===== src/rtl/multicycle_control_fsm.sv =====
// Multicycle MIPS main control FSM: sequences fetch/decode/execute/memory/writeback over a
// shared memory with a mem_ready handshake and wait timeout. Optional macro: CTRL_ILLEGAL_TRAP_EN.
module multicycle_control_fsm #(
  parameter int ALU_OP_W = 2,
  parameter int WAIT_MAX = 15
) (
  input  logic                clk,
  input  logic                rst_n,
  input  logic [5:0]          opcode,
  input  logic                mem_ready,
  output logic                pc_write,
  output logic                pc_write_cond,
  output logic                zero_inv,
  output logic [1:0]          pc_src,
  output logic                i_or_d,
  output logic                mem_read,
  output logic                mem_write,
  output logic                ir_write,
  output logic                reg_dst,
  output logic                mem_to_reg,
  output logic                reg_write,
  output logic                alu_src_a,
  output logic [1:0]          alu_src_b,
  output logic [ALU_OP_W-1:0] alu_op,
  output logic                instr_done,
  output logic                bus_err,
  output logic                illegal
);

  localparam logic [5:0] OP_R    = 6'h00;
  localparam logic [5:0] OP_LW   = 6'h23;
  localparam logic [5:0] OP_SW   = 6'h2B;
  localparam logic [5:0] OP_BEQ  = 6'h04;
  localparam logic [5:0] OP_BNE  = 6'h05;
  localparam logic [5:0] OP_J    = 6'h02;
  localparam logic [5:0] OP_ADDI = 6'h08;

  localparam logic [1:0] ALU_ADD   = 2'b00;
  localparam logic [1:0] ALU_SUB   = 2'b01;
  localparam logic [1:0] ALU_FUNCT = 2'b10;

  localparam logic [7:0] WAIT_LIM = 8'(WAIT_MAX);

  typedef enum logic [3:0] {
    S_FETCH, S_DECODE, S_MEM_ADDR, S_MEM_RD, S_MEM_WB, S_MEM_WR, S_EXEC,
    S_R_WB, S_ADDI_EX, S_ADDI_WB, S_BRANCH, S_JUMP, S_HALT, S_TRAP
  } state_t;

  state_t     r_state;
  state_t     w_next;
  logic [7:0] r_wait_cnt;
  logic       r_bus_err;
  logic       r_is_sw;
  logic       r_is_bne;
  logic       w_wait_state;
  logic       w_timeout;

  logic       w_pc_write, w_pc_write_cond, w_zero_inv, w_i_or_d, w_mem_read;
  logic       w_mem_write, w_ir_write, w_reg_dst, w_mem_to_reg, w_reg_write;
  logic       w_alu_src_a, w_instr_done;
  logic [1:0] w_pc_src, w_alu_src_b, w_alu_op;

  assign w_wait_state = (r_state == S_FETCH) || (r_state == S_MEM_RD) || (r_state == S_MEM_WR);
  // mem_ready arriving on the limit cycle wins over the timeout
  assign w_timeout    = w_wait_state && !mem_ready && (r_wait_cnt == WAIT_LIM);

  always_comb begin
    w_next = r_state;
    case (r_state)
      S_FETCH:    if (mem_ready) w_next = S_DECODE;
      S_DECODE: begin
        case (opcode)
          OP_LW, OP_SW:   w_next = S_MEM_ADDR;
          OP_R:           w_next = S_EXEC;
          OP_BEQ, OP_BNE: w_next = S_BRANCH;
          OP_J:           w_next = S_JUMP;
          OP_ADDI:        w_next = S_ADDI_EX;
`ifdef CTRL_ILLEGAL_TRAP_EN
          default:        w_next = S_TRAP;
`else
          default:        w_next = S_FETCH;
`endif
        endcase
      end
      S_MEM_ADDR: w_next = r_is_sw ? S_MEM_WR : S_MEM_RD;
      S_MEM_RD:   if (mem_ready) w_next = S_MEM_WB;
      S_MEM_WB:   w_next = S_FETCH;
      S_MEM_WR:   if (mem_ready) w_next = S_FETCH;
      S_EXEC:     w_next = S_R_WB;
      S_R_WB:     w_next = S_FETCH;
      S_ADDI_EX:  w_next = S_ADDI_WB;
      S_ADDI_WB:  w_next = S_FETCH;
      S_BRANCH:   w_next = S_FETCH;
      S_JUMP:     w_next = S_FETCH;
      S_HALT:     w_next = S_HALT;
      S_TRAP:     w_next = S_TRAP;
      default:    w_next = S_FETCH;
    endcase
    if (w_timeout) w_next = S_HALT;
  end

  always_ff @(posedge clk or negedge rst_n) begin
    if (!rst_n) begin
      r_state    <= S_FETCH;
      r_wait_cnt <= 8'd0;
      r_bus_err  <= 1'b0;
      r_is_sw    <= 1'b0;
      r_is_bne   <= 1'b0;
    end else begin
      r_state <= w_next;
      if (w_next != r_state)
        r_wait_cnt <= 8'd0;
      else if (w_wait_state && !mem_ready)
        r_wait_cnt <= r_wait_cnt + 8'd1;
      if (w_timeout)
        r_bus_err <= 1'b1;
      // IR is stable after fetch; latch what later states need from it
      if (r_state == S_DECODE) begin
        r_is_sw  <= (opcode == OP_SW);
        r_is_bne <= opcode[0];
      end
    end
  end

`ifdef CTRL_ILLEGAL_TRAP_EN
  logic r_illegal;
  always_ff @(posedge clk or negedge rst_n) begin
    if (!rst_n)
      r_illegal <= 1'b0;
    else if (w_next == S_TRAP)
      r_illegal <= 1'b1;
  end
  assign illegal = r_illegal & rst_n;
`else
  assign illegal = 1'b0;
`endif

  always_comb begin
    w_pc_write      = 1'b0;
    w_pc_write_cond = 1'b0;
    w_zero_inv      = 1'b0;
    w_pc_src        = 2'b00;
    w_i_or_d        = 1'b0;
    w_mem_read      = 1'b0;
    w_mem_write     = 1'b0;
    w_ir_write      = 1'b0;
    w_reg_dst       = 1'b0;
    w_mem_to_reg    = 1'b0;
    w_reg_write     = 1'b0;
    w_alu_src_a     = 1'b0;
    w_alu_src_b     = 2'b00;
    w_alu_op        = ALU_ADD;
    w_instr_done    = 1'b0;
    case (r_state)
      S_FETCH: begin
        w_mem_read  = 1'b1;
        w_alu_src_b = 2'b01;
        w_ir_write  = mem_ready;
        w_pc_write  = mem_ready;
      end
      S_DECODE: begin
        w_alu_src_b = 2'b11;
`ifndef CTRL_ILLEGAL_TRAP_EN
        w_instr_done = !(opcode inside {OP_R, OP_LW, OP_SW, OP_BEQ, OP_BNE, OP_J, OP_ADDI});
`endif
      end
      S_MEM_ADDR: begin
        w_alu_src_a = 1'b1;
        w_alu_src_b = 2'b10;
      end
      S_MEM_RD: begin
        w_mem_read = 1'b1;
        w_i_or_d   = 1'b1;
      end
      S_MEM_WB: begin
        w_reg_write  = 1'b1;
        w_mem_to_reg = 1'b1;
        w_instr_done = 1'b1;
      end
      S_MEM_WR: begin
        w_mem_write  = 1'b1;
        w_i_or_d     = 1'b1;
        w_instr_done = mem_ready;
      end
      S_EXEC: begin
        w_alu_src_a = 1'b1;
        w_alu_op    = ALU_FUNCT;
      end
      S_R_WB: begin
        w_reg_write  = 1'b1;
        w_reg_dst    = 1'b1;
        w_instr_done = 1'b1;
      end
      S_ADDI_EX: begin
        w_alu_src_a = 1'b1;
        w_alu_src_b = 2'b10;
      end
      S_ADDI_WB: begin
        w_reg_write  = 1'b1;
        w_instr_done = 1'b1;
      end
      S_BRANCH: begin
        w_alu_src_a     = 1'b1;
        w_alu_op        = ALU_SUB;
        w_pc_write_cond = 1'b1;
        w_pc_src        = 2'b01;
        w_zero_inv      = r_is_bne;
        w_instr_done    = 1'b1;
      end
      S_JUMP: begin
        w_pc_write   = 1'b1;
        w_pc_src     = 2'b10;
        w_instr_done = 1'b1;
      end
      default: ;
    endcase
  end

  // Outputs are forced low combinationally so a reset cuts any in-flight write at once
  assign pc_write      = w_pc_write & rst_n;
  assign pc_write_cond = w_pc_write_cond & rst_n;
  assign zero_inv      = w_zero_inv & rst_n;
  assign pc_src        = w_pc_src & {2{rst_n}};
  assign i_or_d        = w_i_or_d & rst_n;
  assign mem_read      = w_mem_read & rst_n;
  assign mem_write     = w_mem_write & rst_n;
  assign ir_write      = w_ir_write & rst_n;
  assign reg_dst       = w_reg_dst & rst_n;
  assign mem_to_reg    = w_mem_to_reg & rst_n;
  assign reg_write     = w_reg_write & rst_n;
  assign alu_src_a     = w_alu_src_a & rst_n;
  assign alu_src_b     = w_alu_src_b & {2{rst_n}};
  assign alu_op        = rst_n ? ALU_OP_W'(w_alu_op) : '0;
  assign instr_done    = w_instr_done & rst_n;
  assign bus_err       = r_bus_err & rst_n;

endmodule


===== config.mk =====
export PLATFORM = ihp-sg13g2
export DESIGN_NAME = multicycle_control_fsm
export DESIGN_NICKNAME = d
export VERILOG_FILES = /design/src/rtl/multicycle_control_fsm.sv
export SDC_FILE = /design/constraint.sdc
export NUM_CORES = 1
export LEC_CHECK = 0
export ABC_AREA = 1
export BUFFER_PORTS_ARGS = -buffer_cell sg13g2_buf_1
export CAP_MARGIN = 5
export CORE_MARGIN = 18
export CORE_UTILIZATION = 40
export DETAILED_ROUTE_END_ITERATION = 10
export PLACE_DENSITY = 0.73
export SYNTH_ARGS = -nofsm -noshare
export SYNTH_HDL_FRONTEND = slang
export SYNTH_SLANG_ARGS = --single-unit

===== constraint.sdc =====
create_clock -name clk -period 3.6 [get_ports clk]
set_clock_uncertainty 0.1 [all_clocks]
set_input_delay 0.36 -clock clk [delete_from_list [all_inputs] [get_ports clk]]
set_output_delay 0.36 -clock clk [all_outputs]
set_load 0.02 [all_outputs]

======== Word-level counts from Yosys, hierarchy flattened ========
Cells that the tools add are included.
word-level totals
  word-level logic and storage cells ...... 85
  output and inout port bits .............. 20
  input port bits ......................... 9
  flip-flop bits (word level) ............. 15
operators by class
  reductions and logical operators ........ 18
  equal/unequal tests ..................... 21
  add/sub/neg operators ................... 1
  mux-type cells .......................... 25
  bitwise gates (word level) .............. 15
operators by type and width
  cell                                                             count
  4-bit one-hot mux with 9 select lines                            1
  4-bit == test, second input constant                             6
  4-bit one-hot mux with 5 select lines                            1
  4-bit by 3-bit == test with 1-bit output, second input constant  4
  4-bit 2-to-1 mux                                                 4
  8-bit 2-to-1 mux                                                 2
  1-bit AND                                                        13
  6-bit by 3-bit == test with 1-bit output, second input constant  2
  6-bit == test, second input constant                             2
  1-bit 2-to-1 mux                                                 10
  2-bit OR reduction                                               5
  8-bit by 1-bit adder with 8-bit output, second input constant    1
  4-bit by 2-bit == test with 1-bit output, second input constant  2
  8-bit by 4-bit == test with 1-bit output, second input constant  1
  2-bit one-hot mux with 2 select lines                            2
  7-bit nonzero test                                               1
  6-bit by 2-bit == test with 1-bit output, second input constant  1
  6-bit by 4-bit == test with 1-bit output, second input constant  1
  6-bit zero test                                                  1
  2-bit one-hot mux with 3 select lines                            1
  5-bit OR reduction                                               1
  2-bit AND                                                        2
  4-bit by 1-bit == test with 1-bit output, second input constant  1
  4-bit zero test                                                  1
  11 further kinds                                                 14

======== Logic depth before layout (Yosys ltp) ========
Gate-level depths: netlist of run 1.
  depth in word-level cells ............... 8
  mapped depth ............................ 12

======== Least setup slack after synthesis of run 1 ========
Ideal clock, no wire load.
  path kind ............................... register to output
  start ................................... reg r_state[2]
  end ..................................... out pc_write
  arrival time ............................ 0.915 ns
  cell stages (with the launch flop) ...... 5
  path slack .............................. 2.225 ns
  buffers on the path ..................... 0
  cells stage by stage .................... dfrbpq_1 -> nor2_2 -> nand2_1 -> nor3_1 -> or2_1
on the way
  longest elaborated chain between the ends .. 3
  elaborated cells on any way between the ends .. 4
RTL lines
  item                                              RTL line  source
  start: declaration                                49        state_t r_state;
  start signal: assignment                          110       r_state <= w_next;
  4-bit == test or 4-bit zero test (tied branches)  154       case (r_state)
  1-bit one-hot mux with 2 select lines (*)         154
  1-bit AND (*)                                     220       assign pc_write = w_pc_write & rst_n;
  end: declaration                                  11        output logic pc_write,
Every way passes the cells marked *; elsewhere a longest branch is shown, timed or not.

======== Final worst setup path of run 1 ========
  start ................................... reg r_state[0]
  end ..................................... out instr_done
on the way
  longest elaborated chain between the ends .. 4
  elaborated cells on any way between the ends .. 10
RTL lines
  item                                                                       RTL line  source
  4-bit == test or 4-bit by 3-bit == test with 1-bit output (tied branches)  154
  5-bit OR reduction (no source line)                                        n/a
  1-bit one-hot mux with 3 select lines (*)                                  154
  1-bit AND (*)                                                              234       assign instr_done = w_instr_done & rst_n;
  end: declaration                                                           25        output logic instr_done,
Marked as above.

==> results.py, run 1 <==
metrics = {
    "sta": {
        "tns_ns": 0,
        "worst_slew_pin_slew_ns": 0.243,
        "period_share_pct": 46.7,
        "relSlewSlack_pct": 90.3,
        "fin_crit_ns": 1.68,
        "rsz0062_at_grt": "false",
        "max_freq_ghz": 0.595,
        "hold_violations": 0,
        "final_max_slew_viol_count": 0,
        "fanout_violations": 0,
        "setup_viol": 0,
    },
    "global_route": {
        "grt_overflow_total": 0,
        "grt_pass1_vias": 1235,
        "grtUsageTotal_pct": 4.97,
        "grt_pass1_wl_um": 6850,
        "grt_start_max_net_pins": 9,
        "antenna_found_initial": 0,
    },
    "worst_setup_path": {
        "cp.arrival_ns": 1.22,
        "crit_type": "flop to output pin",
        "cp.required_ns": 3.14,
        "cp_max_fo": 6,
        "timing.rr.end": "r_wait_cnt[4]",
        "r2r_setup_slack_ns": 2.11,
        "reg2reg_depth": 10,
        "worstSetupStartpointType": "flop",
        "cp-end-kind": "output pin",
        "r2r-start": "r_state[0]",
    },
    "layout": {
        "regArea_sq_um": 735,
        "final_nets": 216,
        "final_cell_mix": "buf_1, nand2_1, nor2_1",
        "final_cells": 206,
        "multi_input_area_sq_um": 1220,
        "layout_commonest_cell": "buf_1",
        "drive_gt1_share_pct": 15.0,
        "syn_to_final_growth_pct": 12.6,
        "insertedDiodeCount": 0,
        "fill_cells": 349,
    },
    "min_path": {
        "holdPathEnd": "r_bus_err",
        "min_path_cells": 1,
        "hp-start": "r_bus_err",
        "min_path_type": "flop to flop",
    },
    "detailed_routing": {
        "wl_metal4_um": 26,
        "highest_layer": "Metal4",
        "drtAntennaViolNets": 0,
        "dr_total_vias": 1141,
        "route.metal3.wl_um": 1860,
        "initialDrtViolationCount": 40,
        "first_pass_iters": 4,
        "drt_wl_total_um": 4070,
        "viasPerCell": 5.54,
        "wl_per_cell_um": 19.7,
        "drc": 0,
        "drt-metal2-wl_um": 2180,
    },
    "clock_tree": {
        "clk_path_buf_depth": 2,
        "clk_latency_ns": 0.18,
        "cts_resized": 0,
        "cts.sinks": 15,
        "cts_setup_buffers": 0,
        "root_buffer": "buf_4",
        "cts_tree": "built",
        "htree_levels": 2,
        "cts_made_buffers": 5,
        "hold_buffers": 0,
        "clk_pin_slew_ns": 0.03,
    },
    "die": {
        "dieArea_sq_um": 11800,
        "start_util_pct": 40.7,
        "ioPinCount": 29,
        "num_rows": 19,
        "core_sq_um": 5210,
        "fp.dieH_um": 109,
        "taps": 0,
        "dieWidth_um": 109,
    },
    "pwr": {
        "power_density_nw_per_um2": 256,
        "max-vdd-ir-drop_mv": 1.76,
        "p_leak_nw": 180,
    },
    "logic_synthesis": {
        "synth_nets": 183,
        "synth_cell_types": 26,
        "ys_seq_elements": 15,
        "avgSynthCellArea_sq_um": 12.2,
        "syn_area_sq_um": 2120,
        "syn_inst": 174,
        "synth-seq-area-share_pct": 34.7,
        "synth_warnings": 1,
    },
    "place": {
        "portBuffers": 27,
        "post-dp-hpwl_um": 3380,
        "gp_congestion": 0.503,
        "dp.cells": 200,
    },
    "status": {
        "status": "complete, no violations",
    },
    "flow_run": {
        "maxCapViolations": 0,
    },
}
==> flip-flops by register name, indices dropped and copies added, names as in the netlist <==
| register | count |
|---|---|
| r_wait_cnt | 8 |
| r_state | 4 |
| r_bus_err | 1 |
| r_is_bne | 1 |
| r_is_sw | 1 |
==> final cells by class <==
class,count,area share (%)
multi-input cells,133,51.1
flip-flops and latches,15,30.8
repair buffers,30,9.13
inverters,21,5.40
clock buffers,5,3.04
tie cells,1,0.304
clock inverters,1,0.228
==> power breakdown <==
group	total, mW	internal, mW	switching (mW)
registers	0.295	0.270	0.0251
clock network	0.0893	0.0516	0.0376
logic	0.227	0.0766	0.150
==> critical path, cell delays in order (launching register included) <==
cell and delay [ns]:
dfrbpq_1 0.26, inv_2 0.07, nor2_1 0.15, nand2_2 0.16, inv_4 0.06, nand4_1 0.12, a21oi_1 0.08, buf_1 0.13
==> how the worst max path moves through the flow <==
stage                               end  slack (ns)  depth (start not counted)        from
after detailed placement  r_wait_cnt[4]        2.05                         11   opcode[4]
after global routing         instr_done        1.80                          7  r_state[0]
final                        instr_done        1.92                          7  r_state[0]
after floorplan                pc_write        2.23                          4  r_state[2]
after CTS                    instr_done        1.91                          7  r_state[0]
after global placement    r_wait_cnt[4]        2.09                         11   opcode[4]
==> synth_stat cells <==
master	count	area [sq um]
nand3_1	13	118
mux2_1	1	18.1
nor4_1	1	10.9
a21oi_1	10	90.7
nor2_2	8	87.1
inv_4	1	10.9
and2_1	2	18.1
a221oi_1	1	14.5
dfrbpq_1	15	735
xor2_1	3	43.5
nand2b_1	2	18.1
or2_1	2	18.1
inv_1	15	81.6
nand3b_1	1	12.7
buf_1	4	29.0
o21ai_1	2	18.1
nor3_1	13	118
xnor2_1	4	58.1
a21oi_2	1	14.5
nor2_1	21	152
nand4_1	2	21.8
nand2_1	28	203
tielo	1	7.26
nand2_2	11	120
nor2b_1	7	63.5
inv_2	5	36.3
==> routing by layer <==
layer,vias to the layer above,GRT usage (%)
Metal4,0,0
Metal1,630,-
Metal5,-,0
Metal3,6,8.17
Metal2,505,12.2
==> stage by stage <==
step           area [sq um]  hold WS, ns  power, mW  worst slack (ns)  util [%]
2_1_floorplan          2120        0.163      0.463              2.23         -
3_3_place_gp           2310        0.179      0.519              2.09      44.3
3_5_place_dp           2310        0.184      0.523              2.05      44.3
4_1_cts                2390        0.196      0.613              1.91      45.8
5_1_grt                2390        0.220      0.650              1.80      45.8
6_report               2390        0.196      0.611              1.92      45.8
==> cells by family (layout without fill, tap and decap cells) <==
logic type / after synthesis / count (layout) / synth area share, %
AO/OA/AOI/OAI: 14 / 14 / 6.51
XOR/XNOR: 7 / 7 / 4.79
buffers and inverters: 25 / 57 / 7.45
flip-flops: 15 / 15 / 34.7
multiplexers: 1 / 1 / 0.856
other: 1 / 1 / 0.342
AND/OR/NAND/NOR: 111 / 111 / 45.4
(Power assumes the default switching activity.)
==> run 2: changes to the inputs <==
--- a/config.mk
+++ b/config.mk
@@ -11,7 +11,7 @@
 export CORE_MARGIN = 18
 export CORE_UTILIZATION = 40
 export DETAILED_ROUTE_END_ITERATION = 10
-export PLACE_DENSITY = 0.73
+export PLACE_DENSITY = 0.76
 export SYNTH_ARGS = -nofsm -noshare
 export SYNTH_HDL_FRONTEND = slang
 export SYNTH_SLANG_ARGS = --single-unit
==> constraint.sdc (replaced) <==
create_clock -name clk -period 1.5 [get_ports clk]
set_clock_uncertainty 0.1 [all_clocks]
set_input_delay 0.15 -clock clk [delete_from_list [all_inputs] [get_ports clk]]
set_output_delay 0.15 -clock clk [all_outputs]
set_load 0.02 [all_outputs]
==> run 2 against run 1 <==
Die area unchanged. Combinational power increased to 2.6 times the previous value. Non-clock buffer count increased by 14. Largest cell class unchanged. Clock-buffer cell count unchanged. Core utilization increased by 2.6 points. Via count increased by 5.3%. Register-to-register slack got worse by 2.0 ns. Clock power increased by 140%. Highest routed layer unchanged. Sequential share of layout area decreased by 1.4 points. Sequential power increased by 140%.
==> results.py, run 2 (synthesized netlist as in run 1, its figures left out) <==
metrics = {
    "status": {
        "status": "complete, no violations",
    },
    "pwr": {
        "power_density_nw_per_um2": 605,
        "max-vdd-ir-drop_mv": 4.01,
        "p_leak_nw": 174,
    },
    "sta": {
        "max_freq_ghz": 0.721,
        "hold_violations": 0,
        "fin_crit_ns": 1.39,
        "rsz0062_at_grt": "false",
        "setup_viol": 0,
        "fin_ws_ns": 0.112,
        "final_max_slew_viol_count": 0,
        "period_share_pct": 92.5,
        "tns_ns": 0,
        "worst_slew_pin_slew_ns": 0.240,
        "fanout_violations": 0,
        "relSlewSlack_pct": 90.4,
        "holdWs_ns": 0.0806,
    },
    "worst_setup_path": {
        "critPathMaxStageDelay_ns": 0.22,
        "cp-end-kind": "flop",
        "cp.required_ns": 1.44,
        "crit_type": "flop to flop",
        "cp.arrival_ns": 1.33,
        "worstSetupStartpointType": "flop",
        "timing.critical_path.from": "r_state[3]",
        "crit_chain": "inv_2 -> nand2_2 -> nor2_2 -> inv_2 -> nand3_1 -> a21oi_2 -> a21oi_2 -> nor2b_1 -> nand2_2 -> nor3_1",
        "r2r-start": "r_state[3]",
        "reg2reg_depth": 10,
        "cpMaxStageDelayCell": "dfrbpq_2",
        "cp_max_fo": 8,
    },
    "place": {
        "place_ws_ns": 0.0593,
        "post-dp-hpwl_um": 3350,
        "place_area_sq_um": 2330,
        "portBuffers": 27,
        "gp_congestion": 0.496,
    },
    "detailed_routing": {
        "drt-metal2-wl_um": 2170,
        "drc": 0,
        "wl_metal4_um": 124,
        "initialDrtViolationCount": 58,
        "viasPerCell": 5.46,
        "first_pass_iters": 4,
        "dr_total_vias": 1201,
        "route.metal3.wl_um": 1830,
        "drt_wl_total_um": 4120,
        "wl_per_cell_um": 18.7,
        "drtAntennaViolNets": 0,
    },
    "global_route": {
        "grt_start_max_net_pins": 9,
        "antenna_found_initial": 0,
        "grt_pass1_vias": 1203,
        "grtUsageTotal_pct": 5.07,
        "grt_overflow_total": 0,
        "grt_pass1_wl_um": 6830,
    },
    "layout": {
        "drive_gt1_share_pct": 18.2,
        "final_cell_mix": "buf_1, nand2_1, nor2_1",
        "syn_to_final_growth_pct": 19.0,
        "fill_cells": 338,
        "largest_register_ffs": 8,
        "biggestRegsByFlops": "r_wait_cnt: 8 flops, r_state: 4 flops",
        "layout_commonest_cell": "buf_1",
        "regMostFlops": "r_wait_cnt",
        "final_nets": 230,
        "insertedDiodeCount": 0,
        "stdcell_area_sq_um": 2520,
    },
    "die": {
        "dieWidth_um": 109,
        "num_rows": 19,
        "core_sq_um": 5210,
        "dieArea_sq_um": 11800,
        "fp.dieH_um": 109,
        "ioPinCount": 29,
        "start_util_pct": 40.7,
        "taps": 0,
    },
    "clock_tree": {
        "clk_latency_ns": 0.18,
        "cts.sinks": 15,
        "clk_path_buf_depth": 2,
        "clk_pin_slew_ns": 0.04,
        "cts_tree": "built",
        "hold_buffers": 0,
        "cts_made_buffers": 5,
        "root_buffer": "buf_4",
        "htree_levels": 2,
    },
    "flow_run": {
        "maxCapViolations": 0,
    },
    "min_path": {
        "min_path_type": "input port to async pin",
    },
}
run 2: cell types whose count changed in the layout (fill, tap and decap cells not counted):
cell	previous run	this run
nor2b_1	7	6
nor3_2	0	2
buf_1	30	44
nor3_1	13	11
dfrbpq_2	0	4
a21oi_2	1	2
nor2_2	8	9
nor2b_2	0	1
a21oi_1	10	9
nor2_1	21	20
dfrbpq_1	15	11
run 2: stage by stage:
step	cells	utilization, %	power (mW)
global route	220	48.4	1.63
CTS	209	46.3	1.49
detailed placement	203	44.8	1.27
finish	220	48.4	1.53
global placement	203	44.8	1.26
floorplan	174	-	1.11
run 2: timing repair:
item,in CTS,in global routing
setup buffers,0,11
gates resized for setup,0,9
setup endpoints to repair,0,14
run 2: metal layers:
| layer | track usage [%] | part of all wire (%) |
|---|---|---|
| Metal5 | 0 | 0 |
| Metal4 | 0 | 3.0 |
| Metal3 | 7.91 | 44 |
| Metal2 | 13.1 | 53 |
run 2: power by group:
part / switching (mW) / internal, mW / total [mW]
clock: 0.0914 / 0.124 / 0.215
combinational: 0.381 / 0.216 / 0.598
sequential: 0.0571 / 0.655 / 0.712
run 2: cell type report:
type | instances | area [sq um] | share of cell area (%)
clock inverter | 1 | 5.44 | 0.216
multi-input combinational | 133 | 1250 | 49.4
inverter | 21 | 129 | 5.11
clock buffer | 5 | 72.6 | 2.88
sequential | 15 | 742 | 29.4
tie | 1 | 7.26 | 0.288
timing repair buffer | 44 | 319 | 12.7
run 2: critical path, delay by kind of cell, from the launching register on:
| family | cells | cell delay (ns) |
|---|---|---|
| buf+inv | 2 | 0.08 |
| simple gates | 6 | 0.59 |
| compound gates | 2 | 0.25 |
| flops | 1 | 0.22 |
run 2: final timing paths:
kind / slack (ns) / to
hold / removal: 0.08 / r_state[2]
min in group clk: 0.08 / r_is_sw
hold reg to reg: 0.18 / r_bus_err
max in group asynchronous: 0.67 / r_is_sw
setup / recovery: 0.11 / r_wait_cnt[1]
setup reg to reg: 0.11 / r_wait_cnt[1]
==> run 3: changes to the inputs <==
--- a/config.mk
+++ b/config.mk
@@ -9,9 +9,9 @@
 export BUFFER_PORTS_ARGS = -buffer_cell sg13g2_buf_1
 export CAP_MARGIN = 5
 export CORE_MARGIN = 18
-export CORE_UTILIZATION = 40
+export CORE_UTILIZATION = 50
 export DETAILED_ROUTE_END_ITERATION = 10
-export PLACE_DENSITY = 0.76
+export PLACE_DENSITY = 0.89
 export SYNTH_ARGS = -nofsm -noshare
 export SYNTH_HDL_FRONTEND = slang
 export SYNTH_SLANG_ARGS = --single-unit
==> run 3 against run 2 <==
Via count down 0.50%. Largest cell class unchanged. Combinational power down 4.3%. Cell area down 3.7%. First-iteration DRC count down 10%. Sequential power about the same. Sequential cell count unchanged. Total power down 5.6%. Cell count down 3.6%.
==> results.py, run 3 (synthesized netlist as in run 1, its figures left out) <==
metrics = {
    "global_route": {
        "grt_start_max_net_pins": 9,
        "grt_pass1_wl_um": 6540,
        "gr-usage-metal4_pct": 0,
        "top_usage_layer": "Metal2",
        "grtUsageTotal_pct": 5.48,
        "antenna_found_initial": 0,
        "grt_overflow_total": 0,
        "grt_pass1_vias": 1132,
        "globalRoutemetal2Util_pct": 14.0,
        "use_metal3_pct": 8.60,
    },
    "worst_setup_path": {
        "worstSetupStartpointType": "flop",
        "cp.arrival_ns": 1.14,
        "cp.required_ns": 1.25,
        "crit_type": "flop to output pin",
        "cp_max_fo": 6,
        "cp-end-kind": "output pin",
    },
    "detailed_routing": {
        "first_pass_iters": 4,
        "drc": 0,
        "wl_per_cell_um": 18.9,
        "dr_total_vias": 1195,
        "viasPerCell": 5.64,
        "drtAntennaViolNets": 0,
        "initialDrtViolationCount": 52,
        "drt_wl_total_um": 4000,
    },
    "sta": {
        "worst_slew_pin_slew_ns": 0.239,
        "fin_ws_ns": 0.108,
        "holdWs_ns": 0.0895,
        "period_share_pct": 92.8,
        "hold_violations": 0,
        "final_max_slew_viol_count": 0,
        "fin_crit_ns": 1.39,
        "fanout_violations": 0,
        "tns_ns": 0,
        "relSlewSlack_pct": 90.5,
        "setup_viol": 0,
        "max_freq_ghz": 0.718,
    },
    "die": {
        "core_sq_um": 3920,
        "ioPinCount": 29,
        "dieArea_sq_um": 10200,
        "dieWidth_um": 101,
        "start_util_pct": 54.1,
        "fp.dieH_um": 101,
        "taps": 0,
        "num_rows": 16,
    },
    "layout": {
        "final_cells": 212,
        "largest_register_ffs": 8,
        "syn_to_final_growth_pct": 14.6,
        "regMostFlops": "r_wait_cnt",
        "biggestRegsByFlops": "r_wait_cnt: 8 flops, r_state: 4 flops",
        "stdcell_area_sq_um": 2430,
        "insertedDiodeCount": 0,
        "drive_gt1_share_pct": 17.9,
        "final_util_pct": 61.9,
        "final_nets": 222,
        "final_cell_mix": "buf_1, nand2_1, nor2_1",
        "layout_commonest_cell": "buf_1",
    },
    "pwr": {
        "power_density_nw_per_um2": 593,
        "finalPower_mw": 1.44,
        "p_leak_nw": 104,
        "max-vdd-ir-drop_mv": 3.83,
    },
    "clock_tree": {
        "clk_path_buf_depth": 2,
        "cts_tree": "built",
        "clk_latency_ns": 0.18,
        "root_buffer": "buf_2",
        "cts.sinks": 15,
        "htree_levels": 2,
        "cts_made_buffers": 5,
        "clk_pin_slew_ns": 0.05,
    },
    "place": {
        "place_ws_ns": 0.0933,
        "dp.cells": 201,
        "post-dp-hpwl_um": 3220,
        "gp_congestion": 0.524,
        "portBuffers": 27,
        "place_area_sq_um": 2320,
    },
    "min_path": {
        "min_path_type": "input port to flop",
    },
    "status": {
        "status": "complete, no violations",
    },
    "flow_run": {
        "maxCapViolations": 0,
    },
}
-- run 3: cell count changes in the layout (fill, tap and decap cells not counted), sizes merged --
cell,previous run,this run
buf,49,41
-- run 3: critical path: stages, from the launching register on --
cell,delay (ns)
dfrbpq_2,0.23
inv_2,0.05
nor2_1,0.13
nand2_2,0.14
inv_4,0.05
nand4_1,0.14
a21oi_1,0.09
buf_1,0.13
-- run 3: timing repair --
action	in CTS	in global routing
setup buffers	0	5
setup endpoints to repair	0	14
hold buffers	0	0
resized for setup	0	7
-- run 3: final timing paths --
check	from	to	slack (ns)	depth (start not counted)
worst max-delay path	r_state[0]	instr_done	0.11	7
worst min register to register	r_bus_err	r_bus_err	0.20	1
worst max register to register	r_state[1]	r_wait_cnt[0]	0.12	10
max in group asynchronous	rst_n	r_wait_cnt[6]	0.87	2
min in group asynchronous	rst_n	r_wait_cnt[4]	0.15	1
worst min-delay path	opcode[3]	r_is_sw	0.09	3
-- run 3: cell type report --
| cell class | count | area [sq um] |
|---|---|---|
| clock buffer | 5 | 45.4 |
| clock inverter | 1 | 5.44 |
| fill | 215 | 1490 |
| inverter | 21 | 129 |
| multi-input combinational | 133 | 1240 |
| sequential | 15 | 742 |
| tie | 1 | 7.26 |
| timing repair buffer | 36 | 261 |
-- run 3: routing by layer --
metal,up-vias,wire (um)
Metal4,0,86
Metal2,540,2120
Metal1,636,-
Metal5,-,0
Metal3,19,1800
-- run 3: power by group --
group	switching, mW	internal (mW)
Combinational	0.372	0.200
Sequential	0.0567	0.652
Clock	0.0907	0.0679
Total	0.519	0.920
